[config.mk]
export PLATFORM = asap7
export DESIGN_NAME = rr_onehot_arbiter
export DESIGN_NICKNAME = d
export VERILOG_FILES = /design/src/rtl/rr_onehot_arbiter.sv
export SDC_FILE = /design/constraint.sdc
export NUM_CORES = 1
export LEC_CHECK = 0
export ABC_CLOCK_PERIOD_IN_PS = 573
export BUFFER_PORTS_ARGS = -buffer_cell BUFx2_ASAP7_75t_R
export CORE_ASPECT_RATIO = 0.9
export CORE_MARGIN = 0.5
export CORE_UTILIZATION = 59
export CORNER = TC
export CTS_CLUSTER_DIAMETER = 10
export DETAILED_ROUTE_END_ITERATION = 10
export PLACE_DENSITY = 0.88
export SYNTH_ARGS = -nofsm -noshare
export SYNTH_HDL_FRONTEND = slang
export SYNTH_SLANG_ARGS = --single-unit
[constraint.sdc]
# times in ps, capacitances in fF
create_clock -name Clk -period 573 [get_ports Clk]
set_clock_uncertainty 15 [all_clocks]
set_input_delay 0 -clock Clk [delete_from_list [all_inputs] [get_ports Clk]]
set_output_delay 0 -clock Clk [all_outputs]
set_load 3 [all_outputs]
[src/rtl/rr_onehot_arbiter.sv]
// Round-robin arbiter with a registered one-hot grant, bounded grant tenure and
// a guaranteed idle bubble between consecutive grants.
module rr_onehot_arbiter #(
  parameter int N_REQ    = 4,
  parameter int MAX_HOLD = 8
) (
  input  logic                     Clk,
  input  logic                     Rst_n,
  input  logic                     En,
  input  logic [N_REQ-1:0]         Req,
  input  logic                     Done,
  output logic [N_REQ-1:0]         Gnt,
  output logic                     GntValid,
  output logic [$clog2(N_REQ)-1:0] GntIdx
);

  localparam int IDX_W = $clog2(N_REQ);
  localparam int CNT_W = $clog2(MAX_HOLD + 1);
  localparam logic [CNT_W-1:0] HOLD_LIMIT = CNT_W'(MAX_HOLD);

  typedef enum logic {IDLE, GRANT} state_t;

  state_t             state_reg, state_next;
  logic [N_REQ-1:0]   gnt_reg, gnt_next;
  logic               valid_reg, valid_next;
  logic [IDX_W-1:0]   idx_reg, idx_next;
  logic [IDX_W-1:0]   ptr_reg, ptr_next;
  logic [CNT_W-1:0]   cnt_reg, cnt_next;
  logic [IDX_W-1:0]   winner;
  logic               release_now;

  // First set request strictly after the pointer, wrapping modulo N_REQ.
  function automatic logic [IDX_W-1:0] pick_winner(input logic [N_REQ-1:0] req,
                                                   input logic [IDX_W-1:0] ptr);
    logic [IDX_W-1:0] res;
    logic             hit;
    int               pos;
    res = ptr;
    hit = 1'b0;
    for (int k = 1; k <= N_REQ; k++) begin
      pos = (int'(ptr) + k) % N_REQ;
      if (!hit && req[pos[IDX_W-1:0]]) begin
        hit = 1'b1;
        res = pos[IDX_W-1:0];
      end
    end
    return res;
  endfunction

  assign winner      = pick_winner(Req, ptr_reg);
  assign release_now = Done || !Req[idx_reg] || !En || (cnt_reg == HOLD_LIMIT);

  always_ff @(posedge Clk or negedge Rst_n) begin
    if (!Rst_n) begin
      state_reg <= IDLE;
      gnt_reg   <= '0;
      valid_reg <= 1'b0;
      idx_reg   <= '0;
      ptr_reg   <= IDX_W'(N_REQ - 1);
      cnt_reg   <= '0;
    end else begin
      state_reg <= state_next;
      gnt_reg   <= gnt_next;
      valid_reg <= valid_next;
      idx_reg   <= idx_next;
      ptr_reg   <= ptr_next;
      cnt_reg   <= cnt_next;
    end
  end

  always_comb begin
    state_next = state_reg;
    gnt_next   = gnt_reg;
    idx_next   = idx_reg;
    ptr_next   = ptr_reg;
    cnt_next   = cnt_reg;
    case (state_reg)
      IDLE: begin
        gnt_next = '0;
        if (En && |Req) begin
          gnt_next   = '0;
          gnt_next[winner] = 1'b1;
          idx_next   = winner;
          ptr_next   = winner;
          cnt_next   = CNT_W'(1);
          state_next = GRANT;
        end
      end
      GRANT: begin
        if (release_now) begin
          // Dropping to IDLE forces one all-zero cycle before any new grant.
          gnt_next   = '0;
          state_next = IDLE;
        end else if (cnt_reg != HOLD_LIMIT) begin
          cnt_next = cnt_reg + 1'b1;
        end
      end
      default: begin
        gnt_next   = '0;
        state_next = IDLE;
      end
    endcase
    valid_next = |gnt_next;
  end

  assign Gnt      = gnt_reg;
  assign GntValid = valid_reg;
  assign GntIdx   = idx_reg;

endmodule

-- Yosys cells after proc, flatten, opt, wreduce, memory -nomap -nowiden
Cells that the tools add are included.
- ROM bits: 0
- latch bits: 0
- word-level logic and storage cells: 70
- bits in writable memories: 0
- output and inout bits: 7
- bits of input ports: 8
- flip-flop bits (word level): 14
- memories kept: 0
- add/sub/neg operators: 5
- order comparisons: 7
- divide/modulo/power cells: 0
- multiplexer cells: 29
- multipliers: 0
- equal/unequal tests: 5
- reduce and logical (&&, ||, !) cells: 17
- shifts and indexed selects: 0
- bitwise operators: 1
- operators by type and width (cell ; count):
    $mux 4 ; 5
    $lt 2x3->1 const B ; 6
    $pmux 4 s2 ; 2
    $mux 1 ; 11
    $bmux 1 s2 ; 5
    $mux 2 ; 4
    $reduce_or 4->1 ; 2
    $logic_and 1x1->1 ; 5
    $logic_not 1->1 ; 5
    $add 2x1->2 const B ; 2
    $add 2x2->2 const B ; 2
    $add 4x1->4 const B ; 1
    $eq 4x4->1 const B ; 1
    $ne 2x2->1 const B ; 2
    $ne 4x4->1 const B ; 1
    $logic_or 1x1->1 ; 3
    $reduce_and 3->1 ; 1
    $demux 1 s2 ; 1
    $ge 2x1->1 const B ; 1
    $ne 2x1->1 const B ; 1
    $pmux 1 s2 ; 1
    $reduce_and 2->1 ; 1
    $not 1->1 ; 1

-- Depth between registers and ports, before layout
Gate-level depths: netlist of the first run.
- word-level depth: 20
- mapped depth: 6
- depth with buffers taken out: 5

-- Worst setup path before layout of the first run
Ideal clock, no wire load.
- kind: register to register
- start point: register idx_reg[1] (netlist: GntIdx[1])
- end point: register cnt_reg[2]
- arrival: 233.7 ps
- period minus slack after synthesis: 268.8 ps
- buffers on the path: 1
- cell stages (with the launch flop): 7
- data required time: 537.8 ps
- setup slack: 304.2 ps
- path through: DFFASRHQNx1 INVx4 OA211x2 OR4x1 BUFx6f OAI21x1 OA211x2
- cells in the longest elaborated chain, start to end: 8
- RTL lines (item ; line ; source):
    start: declaration ; 26 ; logic [IDX_W-1:0] idx_reg, idx_next;
    start signal: assignment ; 65 ; idx_reg <= idx_next;
    $bmux 1 s2 ; 51 ; assign release_now = Done || !Req[idx_reg] || !En || (cnt_reg == HOLD_LIMIT);
    $mux 1 (not written as such) ; 51 ;
    $logic_not 1->1 ; 51 ;
    $logic_or 1x1->1 (3 in a row) ; 51 ;
    $ne 2x2->1 (no source line) ; -- ;
    $reduce_and 3->1 (no source line) ; -- ;
    end signal: assignment ; 67 ; cnt_reg <= cnt_next;
    end: declaration ; 28 ; logic [CNT_W-1:0] cnt_reg, cnt_next;
Every way passes these cells. The select of a mux whose other input is x is not followed.
A chain may end at the register's enable or synchronous reset.

-- Final worst setup path of the first run
- start point: register idx_reg[0] (netlist: GntIdx[0])
- end point: register cnt_reg[3]
The elaborated chain is that of the path after synthesis.

==> run summary, run 1 <==
The number of buffers on the longest clock path came out at 2. The initial cell density of the core came out at 62.0%. The worst hold path passes through 4 cells. The floorplan die width came out at 5.69 um. The net count of the finished layout is 128. The largest total area in the synthesized netlist belongs to DFFASRHQNx1. Yosys attributes the largest share of cell area to DFFASRHQNx1 (45%), INVx1 (5.3%), AOI21x1 (5.0%).

The die height came out at 5.22 um. The number of instances in the synthesized netlist is 83. The layer flagged by global routing as most heavily used is M2. The worst setup path is of the flop to flop kind.

The signal on the critical path passes through NAND2x1 > OA211x2 > OR4x1 > OA211x2 > AO21x1. The clock insertion delay at the later pin of the skew report is 41 ps. The final number of setup-violating endpoints is 0. The fraction of the yosys area taken by sequential cells came out at 45.5%. The clock-pin slew on the worst setup and hold paths is 23 ps.

The detailed-router iteration count before antenna repair is 2. The number of distinct library cells after synthesis is 23. The first global-routing pass estimated 326 um of wire.

The detailed router put a total of 66 um of wire on M2. In this run the remaining antenna-violating nets after routing total 0. The required arrival time at the worst endpoint is 595 ps. The worst hold slack is 5.18 ps. The number of top-level pins is 15.

The flow ran to the end, and the final reports show no timing, DRC or antenna violations. The last weighted congestion value of the routability-driven placer came out at 0.488. The hold violation count in the final report came to 0.

Setup repair after global routing left no endpoint under its margin. The slew of the pin with the lowest slew margin is 123 ps. In this run the mean area of a mapped cell was 0.141 um^2. The tree is rooted in a BUFx2. The post-detailed-route wirelength per cell is 1.27 um. The most frequent standard cell in the layout excluding fill and tap cells is BUFx2.

The stage delay of the slowest cell on the critical path is 84 ps. In the routed layout, each cell is associated on average with a via count of 5.78. The length of routed M4 wiring is 21 um. For this run, global-route usage on M2 was measured as 23.8%. The power per unit of standard cell area is 6730 nW/um^2. The worst setup path is captured at a flop.

The number of violations of the max-capacitance limit is 0. In this run, CTS created clock tree buffers numbering 3. The yosys synthesis warning count is 1. The type of the tightest min-delay check is input port to flop. The number of DRC markers in iteration 0 is 4.

The total area inside the core boundary comes to 18.8 um^2. The mapped cell area came out at 11.7 um^2. The number of antenna diodes in the final layout is 0.

Of all nets on the critical path, the largest fanout is 12. The area growth from synthesis to final layout came out at 25.5%. The maximum level of the CTS H-tree came out at 1. The cell depth of the worst flop-to-flop path came out at 5.

Global routing consumed, over all layers together, 9.13% of the routing resources. The DRC violations left is 0. The number of clock sinks is 14. In the layout the commonest cells are BUFx2 (24), DFFASRHQNx1 (14), TIEHIx1 (14), INVx1 (14). The startpoint of the worst hold path is Req[0]. Wires add up to 188 um. The remaining global-route overflow came out at 0.

The share of the synthesized area in the top cell type came out at 45.5%. The accumulated negative setup slack came out at 0 ps. The highest attainable clock frequency is 3230 MHz. The worst path in the final design needs a cycle of 309 ps, including I/O delays and setup. The count of buffers added on input and output ports is 14. The reported leakage power came out at 0.00938 uW. The TritonCTS clock tree is done. The M3 demand-to-capacity share in global routing is 17.1%. The share of the clock period used by the worst path after layout is 54.0%. The worst hold path terminates at GntIdx[1]$_DFFE_PN0P_.

The estimated wirelength of the detail-placed design is 148 um. Setup slack on the worst reg-to-reg path comes out at 264 ps. The synthesized design contains 14 register bits. Detailed routing inserted a total of 856 vias.

The M4 demand-to-capacity share in global routing came out at 1.72%. The total power after layout came out at 98.6 uW. The proportion of layout cells with a drive suffix above 1 is 33.9%. Entering global routing, the biggest net connects 15 pins. The worst setup path startpoint is GntIdx[0]$_DFFE_PN0P_. The critical-path cell with the highest stage delay is OR4x1. The worst-case headroom to the max-slew limit is 61.7%.

The final max-slew violation count came to 0. The sort of element at the start of the critical path is a flop. In this run the critical register-to-register path is launched from GntIdx[0]$_DFFE_PN0P_.

The via count of the first global-routing pass came out at 813. The floorplan has 15 rows. The most numerous cell type found on the critical path is OA211x2. The data arrival at the endpoint of the critical path is 331 ps. The area of the die is 29.7 um^2. Wire segments on M3 add up to 95 um in the final route. The capture instance of the worst register-to-register path is cnt_reg[3]$_DFFE_PN0P_.

VDD sags by at most 2740 uV.
[Yosys cell counts]
| library cell | number |
|---|---|
| AOI21x1 | 5 |
| OR2x2 | 4 |
| NOR2x1 | 4 |
| BUFx6f | 1 |
| AND2x2 | 2 |
| INVx4 | 1 |
| OA21x2 | 2 |
| NAND2x1 | 5 |
| AND4x1 | 2 |
| OR3x1 | 5 |
| INVx1 | 14 |
| OR4x1 | 2 |
| OA211x2 | 5 |
| DFFASRHQNx1 | 14 |
| AOI22x1 | 1 |
| AND3x1 | 3 |
| OAI22x1 | 3 |
| NAND3x2 | 1 |
| BUFx2 | 1 |
| TIEHIx1 | 1 |
| AO21x1 | 4 |
| NAND2x2 | 1 |
| OAI21x1 | 2 |
[what timing repair did]
item	in CTS	in global routing
gates resized for setup	0	0
endpoints found under the hold margin	22	0
hold buffers	7	0
setup buffers	0	0
[cells by family after synthesis]
group	synth area share, %
and+or+nand+nor	24.5
other	0.375
buffers and inverters	7.88
AOI/OAI and AO/OA	21.8
DFF	45.5
[power breakdown]
group | switching, uW | internal (uW) | leakage [uW]
clock network | 8.47 | 5.43 | 0.000205
logic | 20.6 | 19.8 | 0.00687
registers | 11.8 | 32.4 | 0.00230
total | 40.9 | 57.6 | 0.00938
[layout make-up]
type	count	area (um^2)
tie cells	14	0.612
well taps	30	0.875
clock buffers	3	0.219
flip-flops and latches	14	5.31
repair buffers	21	1.53
fillers	93	4.17
multi-input cells	51	5.39
inverters	15	0.700
[stage by stage]
stage,area [um^2],instances,setup slack (ps),utilization [%]
2_1_floorplan,12.2,96,304,-
3_3_place_gp,13.9,138,270,74.0
3_5_place_dp,13.9,138,265,74.0
4_1_cts,14.6,148,264,77.8
5_1_grt,14.6,148,257,77.8
6_report,14.6,148,264,77.8
[worst max path at each step]
stage                              to  slack [ps]
2_1_floorplan  cnt_reg[2]$_DFFE_PN0P_         304
3_3_place_gp   cnt_reg[1]$_DFFE_PN0P_         270
3_5_place_dp   cnt_reg[1]$_DFFE_PN0P_         265
4_1_cts        cnt_reg[3]$_DFFE_PN0P_         264
5_1_grt        cnt_reg[3]$_DFFE_PN0P_         257
6_report       cnt_reg[3]$_DFFE_PN0P_         264
[metal layers]
| metal | up-vias | share of wire, % |
|---|---|---|
| M6 | 0 | 0 |
| M7 | - | 0 |
| M1 | 334 | - |
| M4 | 15 | 11 |
| M3 | 53 | 51 |
| M2 | 454 | 35 |
| M5 | 0 | 2.7 |
[worst max-delay path, delay by kind of cell (launching register included)]
kind | cells | cell delay, ps
flip-flops | 1 | 83
AO/OA/AOI/OAI | 3 | 108
AND/OR/NAND/NOR | 2 | 98
No activity file was read; power rests on OpenSTA's default activity.
==> inputs of run 2 (changes only) <==
- ABC_AREA: unset -> 1
- ABC_CLOCK_PERIOD_IN_PS: 573 -> 275
- CORE_UTILIZATION: 59 -> 51
- PLACE_DENSITY: 0.88 -> 0.81
- clock period: 573 -> 275 ps (I/O delays scaled with it)
==> run 2 against run 1 <==
Effect of this change:
- flip-flop and latch count unchanged
- non-clock buffer count up 3
- total power rose to 3.1 times the previous value
- synthesized area up 16%
- sequential power up 130%
- final cell count up 21%
- clock-buffer cell count up 1
- global-route usage down 1.1 points
- setup slack worse by 250 ps
- synthesized cell count up 27%
==> run summary, run 2 <==
The run finished with clean final reports. The number of nets in the layout came out at 154. The number of distinct library cells after synthesis is 23. The mapped cell area came out at 13.5 um^2. The number of inserted diodes came out at 0. The clock insertion delay at the later pin of the skew report came out at 43 ps. The die height is 5.89 um.

The share of the clock period used by the worst path after layout is 95.6%. The remaining global-route overflow came out at 0. The total power after layout is 305 uW. The area growth from synthesis to final layout is 27.3%. The floorplan step defined a die boundary enclosing 37.8 um^2. The length of routed M4 wiring came out at 16 um. The first detailed-routing pass ran for 3 iterations.

The core region area is 24.5 um^2. The wire length on M2 came out at 79 um. The DRC violations left is 0. The remaining antenna violation count after routing came out at 0. The share of the synthesized area in the top cell type came out at 39.2%. Measured in cells, the most critical reg-to-reg path has a length of 7.

The switching power total is 137 uW. The part of the total power dissipated in the clock network came out at 14.2%. In the layout the commonest cells are BUFx2 (23), INVx1 (21), DFFASRHQNx1 (14), TIEHIx1 (14), NOR2x1 (13). The capture instance of the worst register-to-register path is GntValid$_DFF_PN0_. The M3 wire length came out at 121 um. The number of buffers inserted during clock tree synthesis is 3. Setup repair after global routing left no endpoint under its margin. The most frequent standard cell in the layout excluding fill and tap cells is BUFx2.

The worst-case headroom to the max-slew limit is 79.9%. In this run the count of I/O pins placed on the die edge is 15. The total detailed-routing wirelength is 223 um.

The required arrival time at the worst endpoint is 289 ps. The stage delay of the slowest cell on the critical path came out at 84 ps. The number of rows in the core area came out at 17. The buffers plus inverters on the worst setup path is 1. Sequential cells were found to cover 39.2% of the synthesized design area. Of the total power, the share spent switching nets is 44.8%. The part of the total power dissipated in combinational logic came out at 52.3%. The via count of the first global-routing pass came to 944. Traced cell by cell, the critical path runs through INVx1 > OAI22x1 > AOI21x1 > NAND3x1 > OAI21x1 > NOR2x2 > NAND2x2. Ranked by total cell area, the synthesized netlist is headed by DFFASRHQNx1 (39%), NOR2x1 (8.4%), AOI21x1 (6.9%). After the first detailed-routing iteration, the DRC count stood at 12. The final number of setup-violating endpoints is 0. Per report_power, the sequential group accounts for 33.6% of the total. After detailed routing, the average wire length per cell comes to 1.25 um. For this design the ratio of total power to cell area is 17700 nW/um^2. The register bit count reported by yosys came out at 14. Across the run, the number of max-cap violations was 0. STA classifies the critical path startpoint as a flop. Clock tree synthesis selected as its root buffer the cell BUFx2. The setup check on the worst reg-to-reg path leaves a slack of 12 ps. The reported leakage power came out at 0.0114 uW. The vias per cell came out at 5.28.

The per-instance average area after synthesis is 0.129 um^2. The estimated wirelength of the detail-placed design is 178 um. In this run the number of H-tree levels came out at 1. The final max-slew violation count is 0. The floorplan die width is 6.43 um. The slowest stage of the critical path is the DFFASRHQNx1 cell. The number of vias after detailed routing is 946. The initial cell density of the core came out at 55.1%. The worst-path maximum fanout came out at 6. The time the final worst path needs with I/O delays and setup is 263 ps. The yosys synthesis warning count came out at 1. During placement, the flow inserted port buffers numbering 14.

The proportion of layout cells with a drive suffix above 1 came out at 32.4%. The internal power of the cells totals 169 uW. STA classifies the critical path endpoint as a flop. The hold violation count in the final report was 0. The highest attainable clock frequency is 3800 MHz. The last weighted congestion value of the routability-driven placer is 0.500. The most area-hungry cell type in the Yosys netlist is DFFASRHQNx1. The most common cell in the synthesized netlist is INVx1.

The slew of the pin with the lowest slew margin came out at 64.4 ps. The combined global-route utilization of all metal layers came out at 8.02%. No sink is reached through more buffers than the 2 on the longest clock path. The setup path with the least slack is of type flop to flop. The commonest cells after synthesis are INVx1 (21), DFFASRHQNx1 (14), NOR2x1 (13). The maximum resistive drop on vdd came out at 7180 uV. The number of clock sinks is 14.

The number of filler cells placed in the layout came out at 131. The most used flip-flop cell after synthesis is DFFASRHQNx1. Clock-pin slew was measured on the worst setup and hold paths at 26 ps. The worst register-to-register path begins at ptr_reg[0]$_DFFE_PN1P_. The number of instances in the synthesized netlist came out at 105. For the final routed database, the setup TNS stands at 0 ps. The maximum number of pins on one net before global-route repair is 15.

The first global-routing pass estimated 377 um of wire. At the worst endpoint, the arrival time is 277 ps. The post-synthesis async set-or-reset flop share is 100%. TritonCTS built the clock tree.

The cell family contributing the most delay on the critical path is flip-flops. The path class of the tightest hold or removal check is input port to asynchronous set/reset pin.
-- run 2: cell count changes after synthesis, sizes merged, moves of 4 or more --
cell / change
AO21: +5
INV: +10
NAND3: +4
NOR2: +12
OA211: -5
OAI21: +6
-- run 2: through the flow --
step | area, um^2 | hold WS [ps] | setup slack, ps | std cells | utilization, %
after detailed placement | 16.2 | -6.39 | 8.60 | 167 | 66.1
after CTS | 17.0 | 3.27 | 7.01 | 177 | 69.5
after global placement | 16.2 | -6.61 | 9.71 | 167 | 66.1
after global routing | 17.2 | 4.57 | 4.25 | 179 | 70.2
after floorplan | 14.1 | -41.7 | 10.3 | 118 | -
final | 17.2 | 3.20 | 12.1 | 179 | 70.2
-- run 2: how the worst max path moves through the flow --
stage | from | to | slack (ps) | cells past startpoint
final | ptr_reg[0]$_DFFE_PN1P_ | GntValid$_DFF_PN0_ | 12 | 7
after floorplan | GntIdx[0]$_DFFE_PN0P_ | cnt_reg[2]$_DFFE_PN0P_ | 10 | 7
after global routing | ptr_reg[0]$_DFFE_PN1P_ | GntValid$_DFF_PN0_ | 4 | 7
after CTS | ptr_reg[1]$_DFFE_PN1P_ | GntValid$_DFF_PN0_ | 7 | 7
after global placement | ptr_reg[1]$_DFFE_PN1P_ | GntValid$_DFF_PN0_ | 10 | 7
after detailed placement | ptr_reg[1]$_DFFE_PN1P_ | GntValid$_DFF_PN0_ | 9 | 7
-- run 2: layout make-up --
| cell class | count | area (um^2) | area share [%] |
|---|---|---|---|
| clock buffers | 4 | 0.394 | 2.29 |
| well taps | 34 | 0.991 | 5.76 |
| inverters | 25 | 1.21 | 7.03 |
| tie cells | 14 | 0.612 | 3.56 |
| multi-input cells | 64 | 6.90 | 40.1 |
| repair buffers | 24 | 1.81 | 10.5 |
| flip-flops and latches | 14 | 5.31 | 30.8 |
-- run 2: routing by layer --
layer	part of all wire, %	vias up	GRT usage, %
M4	7.2	12	2.31
M1	-	392	-
M7	0	-	0
M5	2.7	0	2.77
M3	54	40	17.7
M2	35	502	16.3
M6	0	0	0
-- run 2: kinds of logic after synthesis --
kind of cell / count (synthesis) / synth area share [%]
AND/OR/NAND/NOR: 36 / 28.1
AO/OA/AOI/OAI: 28 / 22.8
buffers and inverters: 26 / 9.48
flip-flops: 14 / 39.2
other: 1 / 0.323
-- run 2: timing repair --
action	4_1_cts	5_1_grt
setup buffers	0	2
endpoints found under the setup margin	0	1
resized for setup	0	0
hold buffers	6	0
hold endpoints to repair	18	0
-- run 2: power by group through the flow --
stage / registers [uW] / clock network, uW / logic (uW)
finish: 103 / 43.2 / 160
global route: 104 / 45.4 / 167
CTS: 104 / 43.8 / 152
detailed placement: 106 / 0 / 149
global placement: 105 / 0 / 147
floorplan: 103 / 0 / 124
-- run 2: worst register-to-register path: stages (launching register included) --
cell and delay (ps):
DFFASRHQNx1 84, INVx1 34, OAI22x1 20, AOI21x1 20, NAND3x1 20, OAI21x1 25, NOR2x2 18, NAND2x2 13
==> inputs of run 3 (changes only) <==
- PLACE_DENSITY: 0.81 -> 0.86
==> run 3 against run 2 <==
Effect of this change:
- critical path depth is 1 higher
- flip-flop and latch count stayed put
- critical path type unchanged
- register-to-register slack worse by 4 ps
- highest routed layer unchanged
- final cell count is 0.56% lower
==> run summary, run 3 (synthesized netlist as in run 2, its figures left out) <==
The run finished with clean final reports. Broken down by cell family, the worst path's largest delay share belongs to flip-flops. The combined global-route utilization of all metal layers came out at 8.56%.

The number of top-level pins is 15. Entering global routing, the biggest net connects 15 pins. Of the cells placed in the final design, the portion with a size suffix greater than 1 is 31.9%. The number of inserted diodes is 0.

STA classifies the critical path startpoint as a flop. The switching power total is 137 uW. Clock latency on the worst-skew pair, taken at its later pin, is 42 ps.

For this block, the routed nets add up to 228 um of wire. In the routed design, unresolved DRC markers number 0. On the final layout, the worst hold slack is 0.460 ps. The critical-path cell with the highest stage delay is DFFASRHQNx1. The number of buffers inserted during clock tree synthesis is 3. The final max-slew violation count was 0.

The number of clock sinks is 14. TritonCTS built the clock tree. Registers are responsible for 33.9% of the overall power. STA classifies the critical path endpoint as a flop.

The core region area came out at 24.5 um^2. The initial cell density of the core came out at 55.1%. The signal on the critical path passes through AND2x2 > NOR2x1 > AOI21x1 > INVx1 > OAI21x1 > OAI21x1 > NOR2x2 > NAND2x2. The via count of the first global-routing pass was 981.

The type of the tightest min-delay check is input port to flop. The required arrival time at the worst endpoint came out at 286 ps. In this run the clock root is driven by a BUFx2. Power spread over the standard cell area amounts to 17800 nW/um^2.

The vias per cell is 5.76. The library cell used most frequently in the layout, excluding fill and tap cells, is BUFx2. The reported leakage power is 0.0114 uW. The clock period could shrink to 267 ps. The accumulated negative setup slack is 0 ps. Once layout is complete, the utilization of the core stands at 69.9%. The clock-pin slew on the worst setup and hold paths came out at 26 ps. The buffers plus inverters on the worst setup path came out at 1. The count of buffers added on input and output ports is 14. The floorplan die width came out at 6.43 um. At the worst endpoint, the arrival time is 278 ps.

In this design, the stage delay of the slowest critical-path cell is 84 ps. The net switching fraction of the power came out at 44.8%. The last weighted congestion value of the routability-driven placer is 0.490. The worst-case headroom to the max-slew limit is 78.9%.

The die height is 5.89 um. The number of violations of the max-capacitance limit came out at 0. The maximum resistive drop on vdd came out at 8300 uV. The worst-path maximum fanout came out at 6.

The estimated wirelength of the detail-placed design is 189 um. The finished layout holds 178 standard cells, fillers aside. The worst path uses 97.2% of the clock period. Counting tap cells, the placed design contains a total of 167 instances.

The area growth from synthesis to layout is 26.7%. The maximum level of the CTS H-tree came out at 1. The remaining global-route overflow came out at 0.

The number of vias after detailed routing came out at 1026. The most frequent cell on the critical path is OAI21x1. The global-route wire length before repair is 417 um. The setup path with the least slack is of type flop to flop. After detailed routing, the average wire length per cell comes to 1.28 um.

The hold violation count in the final report came out at 0. Counting along the longest clock path gives a buffer depth of 2. The remaining antenna violation count after routing came out at 0. After the first detailed-routing iteration, the DRC count stood at 1.

The clock network is responsible for 14.0% of the overall power. The highest attainable clock frequency is 3740 MHz. The initialized floorplan defines 17 standard-cell rows. The detailed-router iteration count before antenna repair came out at 2. Setup repair after global routing left no endpoint under its margin. The slew of the pin with the lowest slew margin is 67.5 ps. The area of the die is 37.8 um^2. Combinational logic burns 52.1% of the power.

The final number of setup-violating endpoints is 0. The number of nets in the layout is 153. The top cell types in the final layout, fill and taps aside, are BUFx2 (22), INVx1 (21), DFFASRHQNx1 (14), TIEHIx1 (14), NOR2x1 (13).

Cell internal power was estimated by the tool at 168 uW.
-- run 3: power groups by stage --
stage / Clock [uW] / Combinational, uW / Sequential [uW]
after floorplan: 0 / 124 / 103
after global placement: 0 / 147 / 105
after detailed placement: 0 / 150 / 106
after CTS: 43.6 / 152 / 105
after global routing: 45.2 / 168 / 105
final: 42.9 / 159 / 103
-- run 3: per-stage QoR --
stage	total power (uW)	worst slack, ps	area [um^2]
3_5_place_dp	256	7.94	16.2
4_1_cts	300	5.25	17.0
6_report	305	7.64	17.1
5_1_grt	318	0.156	17.1
3_3_place_gp	252	11.9	16.2
2_1_floorplan	227	10.3	14.1
-- run 3: timing repair --
action / CTS / global route
hold buffers: 5 / 0
setup buffers: 0 / 2
gates resized for setup: 0 / 0
endpoints found under the setup margin: 0 / 1
endpoints found under the hold margin: 16 / 0
-- run 3: layer usage --
metal	track usage (%)	wire, um	vias to the layer above
M1	-	-	390
M2	19.3	79	566
M3	17.9	123	60
M4	2.97	21	10
M5	1.62	4	0
M6	0	0	0
M7	0	0	-
-- run 3: worst paths after layout --
kind	slack, ps	end	depth (start not counted)	startpoint
min in group asynchronous	4	cnt_reg[3]$_DFFE_PN0P_	5	Rst_n
max reg2reg	8	GntValid$_DFF_PN0_	8	ptr_reg[0]$_DFFE_PN1P_
max	8	GntValid$_DFF_PN0_	8	ptr_reg[0]$_DFFE_PN1P_
min	0.5	cnt_reg[0]$_DFFE_PN0P_	5	Done
max in group asynchronous	198	ptr_reg[1]$_DFFE_PN1P_	5	Rst_n
min reg2reg	61	cnt_reg[3]$_DFFE_PN0P_	3	cnt_reg[3]$_DFFE_PN0P_
-- run 3: cell type report --
type	instances	area, um^2
flip-flops and latches	14	5.31
tie cells	14	0.612
inverters	25	1.21
clock buffers	4	0.394
well taps	34	0.991
fillers	136	7.39
repair buffers	23	1.74
multi-input cells	64	6.90
-- run 3: worst register-to-register path, stage delays in order, from the launching register on --
cell and delay [ps]:
DFFASRHQNx1 84, AND2x2 38, NOR2x1 14, AOI21x1 14, INVx1 14, OAI21x1 15, OAI21x1 27, NOR2x2 16
NAND2x2 13
